$ cat config.mk
export PLATFORM = ihp-sg13g2
export DESIGN_NAME = spram_arbiter
export DESIGN_NICKNAME = d
export VERILOG_FILES = /design/src/rtl/spram_arbiter.sv
export SDC_FILE = /design/constraint.sdc
export NUM_CORES = 1
export LEC_CHECK = 0
export BUFFER_PORTS_ARGS = -buffer_cell sg13g2_buf_2
export CAP_MARGIN = 20
export CORE_MARGIN = 24
export CORE_UTILIZATION = 50
export CTS_CLUSTER_SIZE = 8
export DETAILED_ROUTE_END_ITERATION = 10
export GPL_TIMING_DRIVEN = 0
export PLACE_DENSITY = 0.81
export REMOVE_ABC_BUFFERS = 1
export SLEW_MARGIN = 5
export SYNTH_ARGS = -nofsm -noshare
export SYNTH_HDL_FRONTEND = slang
export SYNTH_SLANG_ARGS = --single-unit
$ cat constraint.sdc
create_clock -name clk -period 1.2 [get_ports clk]
set_clock_uncertainty 0.2 [all_clocks]
set_input_delay 0.24 -clock clk [delete_from_list [all_inputs] [get_ports clk]]
set_output_delay 0.24 -clock clk [all_outputs]
set_load 0.03 [all_outputs]
$ cat src/rtl/spram_arbiter.sv
// spram_arbiter: shares one 16K x 16 single-port SPRAM between port A (CPU)
// and port B (video/DMA). One access is accepted per clock. The acknowledge
// and the RAM-side address/data/write-enable are registered. Read data comes
// back to the granted port two cycles after the acknowledging edge.
// Optional build macro SPRAM_ARB_FIXED_PRIO_EN: port A always wins contention
// and port B is only served when A is idle. Otherwise the arbiter alternates
// between the ports when both request.
module spram_arbiter (
   input  logic        clk,
   input  logic        rst_n,
   input  logic        a_req,
   input  logic        a_we,
   input  logic [13:0] a_addr,
   input  logic [15:0] a_wdata,
   output logic        a_ack,
   output logic        a_rvalid,
   output logic [15:0] a_rdata,
   input  logic        b_req,
   input  logic        b_we,
   input  logic [13:0] b_addr,
   input  logic [15:0] b_wdata,
   output logic        b_ack,
   output logic        b_rvalid,
   output logic [15:0] b_rdata,
   output logic [13:0] ram_addr,
   output logic [15:0] ram_data_in,
   output logic        ram_we,
   input  logic [15:0] ram_data_out
);

   typedef enum logic {
      PORT_A = 1'b0,
      PORT_B = 1'b1
   } port_t;

   logic  grant_a;
   logic  grant_b;

   // Read tag: stage 1 is the access sitting on the RAM inputs, stage 2 is
   // the access whose data is on ram_data_out.
   logic  tag1_valid;
   port_t tag1_port;
   logic  tag2_valid;
   port_t tag2_port;

`ifdef SPRAM_ARB_FIXED_PRIO_EN
   // Fixed priority grant: A always wins, B only when A is idle.
   always_comb begin
      grant_a = a_req;
      grant_b = b_req & ~a_req;
   end
`else
   port_t last_q;

   // Round-robin grant: on contention serve the port that did not win last.
   always_comb begin
      grant_a = 1'b0;
      grant_b = 1'b0;
      if (a_req && b_req) begin
         if (last_q == PORT_B) begin
            grant_a = 1'b1;
         end else begin
            grant_b = 1'b1;
         end
      end else begin
         grant_a = a_req;
         grant_b = b_req;
      end
   end

   // Remember the last granted port; idle cycles leave it unchanged.
   always_ff @(posedge clk or negedge rst_n) begin
      if (!rst_n) begin
         last_q <= PORT_B;
      end else if (grant_a) begin
         last_q <= PORT_A;
      end else if (grant_b) begin
         last_q <= PORT_B;
      end
   end
`endif

   // Request stage: register ack, RAM inputs and the read tag for the winner.
   always_ff @(posedge clk or negedge rst_n) begin
      if (!rst_n) begin
         a_ack       <= 1'b0;
         b_ack       <= 1'b0;
         ram_addr    <= 14'd0;
         ram_data_in <= 16'd0;
         ram_we      <= 1'b0;
         tag1_valid  <= 1'b0;
         tag1_port   <= PORT_A;
      end else begin
         a_ack <= grant_a;
         b_ack <= grant_b;
         if (grant_a) begin
            ram_addr    <= a_addr;
            ram_data_in <= a_wdata;
            ram_we      <= a_we;
            tag1_valid  <= ~a_we;
            tag1_port   <= PORT_A;
         end else if (grant_b) begin
            ram_addr    <= b_addr;
            ram_data_in <= b_wdata;
            ram_we      <= b_we;
            tag1_valid  <= ~b_we;
            tag1_port   <= PORT_B;
         end else begin
            ram_we     <= 1'b0;
            tag1_valid <= 1'b0;
         end
      end
   end

   // Tag follows the access while the SPRAM performs the read.
   always_ff @(posedge clk or negedge rst_n) begin
      if (!rst_n) begin
         tag2_valid <= 1'b0;
         tag2_port  <= PORT_A;
      end else begin
         tag2_valid <= tag1_valid;
         tag2_port  <= tag1_port;
      end
   end

   // Return stage: capture RAM data into the tagged port only.
   always_ff @(posedge clk or negedge rst_n) begin
      if (!rst_n) begin
         a_rvalid <= 1'b0;
         b_rvalid <= 1'b0;
         a_rdata  <= 16'd0;
         b_rdata  <= 16'd0;
      end else begin
         a_rvalid <= tag2_valid && (tag2_port == PORT_A);
         b_rvalid <= tag2_valid && (tag2_port == PORT_B);
         if (tag2_valid && (tag2_port == PORT_A)) begin
            a_rdata <= ram_data_out;
         end
         if (tag2_valid && (tag2_port == PORT_B)) begin
            b_rdata <= ram_data_out;
         end
      end
   end

endmodule

==> flow_metrics.tcl, run 1 <==
set metrics [dict create \
    gp_congestion 0.5745 \
    clock_latency_ps 330 \
    maxCapViolCount 0 \
    drcViolationCount 0 \
    setup_violations 0 \
    grt_max_degree 17 \
    nWellTaps 0 \
    dp.final_hpwl_mm 12.59 \
    min_period_ps 1150 \
    port_buffers 148 \
    status "finished with violations" \
    seq_area_frac_synth_pct 54.44 \
    ys.warnings.count 1 \
    grt_pass1_wl_mm 27.71 \
    via_count 3281 \
    synth-simple-area-share_pct 7.057 \
    fillCellCount 474 \
    synth-xor-area-share_pct 0 \
    vias_per_cell 5.787 \
    slowest_stage "dfrbpq_1" \
    worst_hold_slack_ps 17.95 \
    die-width_um 161.8 \
    syn_to_final_growth_pct 47.49 \
    layout-drive-gt1-share_pct 37.57 \
    drv_fanout 1 \
    cts-root-buf "buf_4" \
    clock_path_buffers 2 \
    chipHeight_um 161.8 \
    post_drt_wl_per_cell_um 32.85 \
    p_leak_nw 284.2 \
    cp_cell_sequence "nor2b_2 > buf_8 > buf_4 > mux2_1" \
    die-area_um2 26190 \
    finalMaxSlewViolations 0 \
    syn_area_per_cell_um2 22.04 \
    critical_path_required_ps 1210 \
    drt_iter0_markers 287 \
    layout.nets 643 \
    final-hold-violation-count 0 \
    rsz0062_at_grt "false" \
    first_global_vias 3563 \
    clkTransAtPathRegs_ps 30 \
    violations "fanout limit" \
    yosysUniqueCellTypes 19 \
    stdcell_count 567 \
    dr.pass1.iters 4 \
    slowest_delay_ps 200 \
    ys_ff_latch 72 \
    pre_cts_slack_ps -918.5 \
    final_core_util_pct 76.63 \
    critPathArrivalTime_ps 1160 \
    routed_wirelength_mm 18.62 \
    initial_core_util_pct 51.96 \
    ir_worst_vdd_uv 12420 \
    synth_comb_area_leader "multiplexers" \
    cp_max_fo 8 \
    cp-end-kind "flop" \
    most-common-layout-cells "152 x buf_2, 79 x dlygate4sd3_1, 71 x dfrbpq_1, 62 x mux2_1, 43 x inv_1" \
    dp_cells 463 \
    clkSinkCount 72 \
    max_freq_mhz 869.8 \
    synth.area.mux_share_pct 17.36 \
    grt_util_all_layers_pct 9.750 \
    worst_pin_slew_ps 254.7 \
    cts_max_level 4 \
    rows 29 \
    cp-start-kind "flop" \
    min_path_type "reg -> reg" \
    relSlewSlack_pct 89.84 \
    synth_compound_area_share_pct 11.31 \
    setup_ws_ps 50.35 \
    grt.overflow.total 0 \
    core-area_um2 12470 \
    ff2ff_path_depth 4 \
    hold_path_depth 0 \
    synth_cells 294 \
    power.density_nw_per_um2 784.8 \
    cts_tree "built" \
    antenna_found_initial 0 \
    path_class "reg -> reg" \
    num_io_pins 149 \
    r2r_slack_ps 50 \
    numCtsBuffers 17 \
    post-route-period-util_pct 95.80 \
    final_common_cell "buf_2" \
    fin_total_pwr_mw 7.500 \
    synth-main-ff-cell "dfrbpq_1" \
    antenna_cells 0 \
    ant_nets 0 \
    syn_area_um2 6479 \
]
worst paths after layout:
kind | from | end
max | tag2_valid | a_rdata[15]
min | tag1_port | tag2_port
max reg2reg | tag2_valid | a_rdata[15]
min reg2reg | tag1_port | tag2_port
max in group asynchronous | rst_n | ram_addr[1]
min in group asynchronous | rst_n | ram_data_in[14]
flip-flops by register name (all words and copies together), names as in the netlist, 14 cells and up:
name / count
a_rdata: 16
ram_data_in: 16
b_rdata: 16
ram_addr: 14
kinds of logic (layout without fill, tap and decap cells):
kind of cell / after synthesis / in the layout
simple gates: 38 / 38
buf+inv: 58 / 331
compound gates: 64 / 64
flops: 72 / 72
mux: 62 / 62
metal layers:
layer	wire length, um	track usage, %	vias to the layer above
Metal5	0	0	-
Metal4	411	0.2423	0
Metal3	8550	15.43	80
Metal2	9663	24.35	1592
Metal1	-	-	1609
cell type report:
| type | instances | area, um2 | area share [%] |
|---|---|---|---|
| repair buffers | 271 | 3077 | 32.20 |
| multi-input cells | 164 | 2324 | 24.32 |
| flip-flops and latches | 72 | 3529 | 36.93 |
| clock buffers | 17 | 391.9 | 4.101 |
| clock inverters | 8 | 43.55 | 0.4557 |
| inverters | 35 | 190.5 | 1.994 |
repair_timing:
| action | CTS | global route |
|---|---|---|
| resized for setup | 26 | 6 |
| hold buffers | 78 | 1 |
| hold endpoints to repair | 65 | 1 |
| gates cloned | 0 | 0 |
| setup buffers | 1 | 2 |
| pin swaps | 0 | 0 |
| endpoints found under the setup margin | 55 | 33 |
where the power goes:
group / total (mW) / internal (mW) / switching [mW]
Sequential: 3.98 / 3.81 / 0.168
Clock: 1.71 / 1.02 / 0.685
Combinational: 1.81 / 0.827 / 0.983
Total: 7.50 / 5.66 / 1.84
cell usage after synthesis, types with 2 or more instances:
master	number	area, um2
a21oi_2	28	406.4
buf_8	6	141.5
o21ai_1	34	308.4
inv_1	35	190.5
buf_1	6	43.55
mux2_1	62	1125
a21oi_1	2	18.14
buf_4	3	43.55
nand3b_1	31	393.7
dfrbpq_1	72	3527
buf_2	4	36.29
buf_16	4	181.4
worst max-delay path: cells and delay by family (launching register included):
family,cells,cell delay [ps]
multiplexers,1,170
buffers and inverters,2,270
flip-flops,1,200
AND/OR/NAND/NOR,1,200
metrics by stage:
| step | instance area, um2 | TNS (ps) |
|---|---|---|
| after global placement | 7376 | -67320 |
| after detailed placement | 7695 | -28960 |
| after global routing | 9556 | 0 |
| after CTS | 9497 | 0 |
| final | 9556 | 0 |
| after floorplan | 6033 | -13870 |
No activity file was read; power rests on OpenSTA's default activity.
==> run 2: changes to the inputs <==
--- a/config.mk
+++ b/config.mk
@@ -7,12 +7,14 @@
 export LEC_CHECK = 0
 export BUFFER_PORTS_ARGS = -buffer_cell sg13g2_buf_2
 export CAP_MARGIN = 20
+export CELL_PAD_IN_SITES_DETAIL_PLACEMENT = 0
+export CELL_PAD_IN_SITES_GLOBAL_PLACEMENT = 1
 export CORE_MARGIN = 24
-export CORE_UTILIZATION = 50
+export CORE_UTILIZATION = 40
 export CTS_CLUSTER_SIZE = 8
 export DETAILED_ROUTE_END_ITERATION = 10
 export GPL_TIMING_DRIVEN = 0
-export PLACE_DENSITY = 0.81
+export PLACE_DENSITY_LB_ADDON = 0.1
 export REMOVE_ABC_BUFFERS = 1
 export SLEW_MARGIN = 5
 export SYNTH_ARGS = -nofsm -noshare
==> run 2 against run 1 <==
Effect of this change: the run still ends with fanout limit unresolved; maximum frequency up 2.5%; flip-flop and latch count stayed put; sequential power hardly changed; cell area fell by 0.30%; combinational power decreased by 3%; sequential share of layout area is 0.11 points higher; hold slack worse by 4.2 ps; non-clock buffer count is 1 higher.
==> flow_metrics.tcl, run 2 (synthesized netlist as in run 1, its figures left out) <==
set metrics [dict create \
    ir_worst_vdd_uv 7799 \
    via_count 2992 \
    path_class "in -> reg" \
    r2r_slack_ps 80 \
    hold_path_depth 0 \
    top_regs "a_rdata (16), b_rdata (16), ram_data_in (16)" \
    clkSinkCount 72 \
    r2r_start "last_q" \
    grt_pass1_wl_mm 25.00 \
    dr.pass1.iters 4 \
    gp_congestion 0.5645 \
    cts_tree "built" \
    vias_per_cell 5.268 \
    cts_max_level 4 \
    most-common-layout-cells "156 x buf_2, 79 x dlygate4sd3_1, 71 x dfrbpq_1, 62 x mux2_1, 43 x inv_1" \
    num_io_pins 149 \
    initial_core_util_pct 40.83 \
    dp.final_hpwl_mm 12.37 \
    clock_path_buffers 2 \
    die-width_um 175.3 \
    ff2ff_path_depth 6 \
    ant_nets 0 \
    maxCapViolCount 0 \
    cp-end-kind "flop" \
    power.density_nw_per_um2 778.2 \
    port_buffers 148 \
    stdcell_count 568 \
    grt.overflow.total 0 \
    critical_path_required_ps 1210 \
    drt_iter0_markers 118 \
    min_path_type "reg -> reg" \
    setup_violations 0 \
    worst_pin_slew_ps 274.8 \
    clock_latency_ps 320 \
    final_common_cell "buf_2" \
    status "finished with violations" \
    clkTransAtPathRegs_ps 30 \
    hold_end "tag2_port" \
    tns_ps 0 \
    startpoint "b_req" \
    numCtsBuffers 17 \
    grt_util_all_layers_pct 7.455 \
    syn_to_final_growth_pct 47.05 \
    layout-drive-gt1-share_pct 36.97 \
    rsz0062_at_grt "false" \
    drv_fanout 1 \
    relSlewSlack_pct 89.04 \
    die-area_um2 30720 \
    final-hold-violation-count 0 \
    cts-root-buf "buf_4" \
    routed_wirelength_mm 16.79 \
    cp-start-kind "primary input" \
    post_drt_wl_per_cell_um 29.56 \
    first_global_vias 3322 \
    max_freq_mhz 891.7 \
    antenna_cells 0 \
    grt_max_degree 17 \
    layout.nets 644 \
    min_period_ps 1121 \
    chipHeight_um 175.3 \
    final_core_util_pct 60.05 \
    core-area_um2 15870 \
    finalMaxSlewViolations 0 \
    p_leak_nw 479.5 \
    holdCritStartpoint "tag1_port" \
    post-route-period-util_pct 93.45 \
    dp_cells 461 \
    rows 33 \
    timing.rr.end "ram_data_in[12]" \
    drcViolationCount 0 \
    antenna_found_initial 0 \
    cp_max_fo 8 \
    critPathArrivalTime_ps 1130 \
    nWellTaps 0 \
    violations "fanout limit" \
]
==> run 2: routing by layer <==
layer   global-route usage [%]  vias up  wire length, um
Metal3                   11.60       21             7470
Metal2                   19.05     1364             9224
Metal4                       0        0               92
Metal1                       -     1607                -
Metal5                       0        -                0
==> run 2: cell type report <==
type	count	area (um2)
clock inverter	8	43.55
sequential	72	3529
timing repair buffer	272	3055
fill	826	6340
clock buffer	17	391.9
multi-input combinational	164	2317
inverter	35	190.5
==> run 2: worst max-delay path by stage <==
| stage | to | slack (ps) |
|---|---|---|
| after CTS | ram_data_in[2] | 4 |
| after detailed placement | ram_data_in[12] | -820 |
| after global routing | ram_data_in[11] | 20 |
| after floorplan | ram_data_in[11] | -390 |
| after global placement | a_ack | -1100 |
| final | ram_addr[2] | 80 |
==> run 2: critical path, cell delays in order <==
cell,delay (ps)
buf_2,70
buf_1,130
buf_2,170
buf_2,170
mux2_1,180
o21ai_1,120
a21oi_2,40
==> run 2: where the power goes <==
group / internal (mW) / switching [mW]
logic: 0.821 / 0.938
registers: 3.81 / 0.149
clock network: 1.02 / 0.672
==> run 2: repair_timing <==
action,CTS,global route
gates resized for setup,18,7
setup endpoints to repair,32,37
gates cloned,0,0
hold buffers,79,0
setup buffers,2,3
hold endpoints to repair,65,0
==> run 2: per-stage QoR <==
step                      area [um2]  worst slack (ps)  power, mW  hold WS (ps)
after floorplan                 6033            -392.5      4.856        -16.42
after global placement          7376             -1098      5.514        -15.06
after detailed placement        7680            -818.3      5.559        -14.24
after CTS                       9478             4.470      7.464         15.23
after global routing            9527             15.83      7.737         29.42
final                           9527             78.56      7.414         13.80
==> run 3: changes to the inputs <==
--- a/config.mk
+++ b/config.mk
@@ -10,7 +10,7 @@
 export CELL_PAD_IN_SITES_DETAIL_PLACEMENT = 0
 export CELL_PAD_IN_SITES_GLOBAL_PLACEMENT = 1
 export CORE_MARGIN = 24
-export CORE_UTILIZATION = 40
+export CORE_UTILIZATION = 36
 export CTS_CLUSTER_SIZE = 8
 export DETAILED_ROUTE_END_ITERATION = 10
 export GPL_TIMING_DRIVEN = 0
==> constraint.sdc (replaced) <==
create_clock -name clk -period 1 [get_ports clk]
set_clock_uncertainty 0.2 [all_clocks]
set_input_delay 0.2 -clock clk [delete_from_list [all_inputs] [get_ports clk]]
set_output_delay 0.2 -clock clk [all_outputs]
set_load 0.03 [all_outputs]
==> run 3 against run 2 <==
Effect of this change: sequential share of layout area fell by 4.7 points; critical endpoint is now ram_addr[5]; combinational power grew 81%; die area increased by 8.0%; final cell count grew 8.8%; hold slack got worse by 5.2 ps; flip-flop and latch count stayed put; critical path depth shrank 6; first-iteration DRC count is 38% higher; the flow finishes with violations (fanout limit, setup timing); cell area up 19%; global-route usage is 0.24 points higher.
==> flow_metrics.tcl, run 3 (synthesized netlist as in run 1, its figures left out) <==
set metrics [dict create \
    status "finished with violations" \
    violations "fanout limit, setup timing" \
    clock_path_buffers 2 \
    rows 34 \
    final-hold-violation-count 0 \
    clock_latency_ps 330 \
    ir_worst_vdd_uv 15050 \
    grt.overflow.total 0 \
    initial_core_util_pct 37.64 \
    clkTransAtPathRegs_ps 40 \
    crit_family "flip-flops" \
    fillCellCount 758 \
    r2r_slack_ps 0 \
    drcViolationCount 0 \
    worst_hold_slack_ps 8.608 \
    first_global_vias 3601 \
    layout-drive-gt1-share_pct 47.57 \
    cp_num_buf_inv 1 \
    nWellTaps 0 \
    antenna_found_initial 0 \
    clkSinkCount 72 \
    die-area_um2 33180 \
    cts_tree "built" \
    critical_path_required_ps 600 \
    min_period_ps 1021 \
    vias_per_cell 5.183 \
    cts-root-buf "buf_4" \
    most-common-layout-cells "95 x buf_8, 88 x buf_2, 81 x dlygate4sd3_1, 66 x dfrbpq_2, 63 x buf_1" \
    worst_pin_slew_ps 284.2 \
    antenna_cells 0 \
    post-route-period-util_pct 102.1 \
    critPathArrivalTime_ps 620 \
    cp-end-kind "primary output" \
    drt_iter0_markers 163 \
    cts_max_level 4 \
    tns_ps -553.8 \
    syn_to_final_growth_pct 74.29 \
    cp_max_fo 2 \
    cp-start-kind "flop" \
    num_io_pins 149 \
    relSlewSlack_pct 88.66 \
    cp_cell_sequence "buf_8" \
    grt_pass1_wl_mm 28.06 \
    slowest_stage "dfrbpq_2" \
    drv_fanout 1 \
    p_leak_nw 515.5 \
    numCtsBuffers 17 \
    power.density_nw_per_um2 907.8 \
    setup_violations 66 \
    port_buffers 148 \
    die-width_um 182.2 \
    path_class "reg -> out" \
    slowest_delay_ps 200 \
    min_path_type "in -> reg" \
    dr.pass1.iters 4 \
    gp_congestion 0.5424 \
    finalMaxSlewViolations 0 \
    routed_wirelength_mm 18.70 \
    dp.final_hpwl_mm 12.59 \
    pre_cts_slack_ps -1016 \
    ant_nets 0 \
    grt_max_degree 17 \
    core-area_um2 17210 \
    top_regs "a_rdata (16), b_rdata (16), ram_data_in (16)" \
    via_count 3203 \
    rsz0062_at_grt "true" \
    final_common_cell "buf_8" \
    final_core_util_pct 65.61 \
    regArea_um2 3647 \
    setup_ws_ps -21.44 \
    chipHeight_um 182.2 \
    layout.nets 694 \
    max_freq_mhz 979.0 \
    grt_util_all_layers_pct 7.698 \
    maxCapViolCount 0 \
    post_drt_wl_per_cell_um 30.26 \
    multi_input_area_um2 2326 \
]
## run 3: final timing paths
check	startpoint	endpoint	cells after the start
worst max-delay path	ram_addr[5]	ram_addr[5]	1
worst min-delay path	a_req	ram_we	4
worst max register to register	last_q	ram_addr[10]	6
worst min register to register	tag1_port	tag1_port	2
max in group asynchronous	rst_n	b_rdata[14]	5
min in group asynchronous	rst_n	a_rdata[12]	3
## run 3: stage by stage
| step | power, mW | cells | area, um2 |
|---|---|---|---|
| final | 10.25 | 618 | 11290 |
| after global routing | 10.68 | 618 | 11290 |
| after CTS | 10.21 | 605 | 11120 |
| after detailed placement | 6.677 | 461 | 7680 |
| after global placement | 6.628 | 419 | 7376 |
| after floorplan | 5.827 | 271 | 6033 |
## run 3: per-layer routing
layer | vias up | GRT usage, % | wire (um)
Metal1 | 1712 | - | -
Metal2 | 1465 | 19.65 | 10610
Metal3 | 26 | 11.97 | 7926
Metal4 | 0 | 0.01340 | 166
Metal5 | - | 0 | 0
## run 3: power by group
group,switching (mW),internal (mW)
registers,0.292,4.71
clock network,0.845,1.23
logic,1.24,1.94
## run 3: area by class of cell
cell class	instances	area share [%]
multi-input cells	164	20.60
inverters	35	1.687
clock buffers	17	3.470
clock inverters	8	0.3856
repair buffers	322	41.56
flip-flops and latches	72	32.29
## run 3: repair_timing
action	4_1_cts	5_1_grt
cloned	0	0
pin swaps	12	19
hold buffers	81	0
endpoints found under the setup margin	151	136
endpoints found under the hold margin	67	0
setup buffers	42	14
resized for setup	253	13
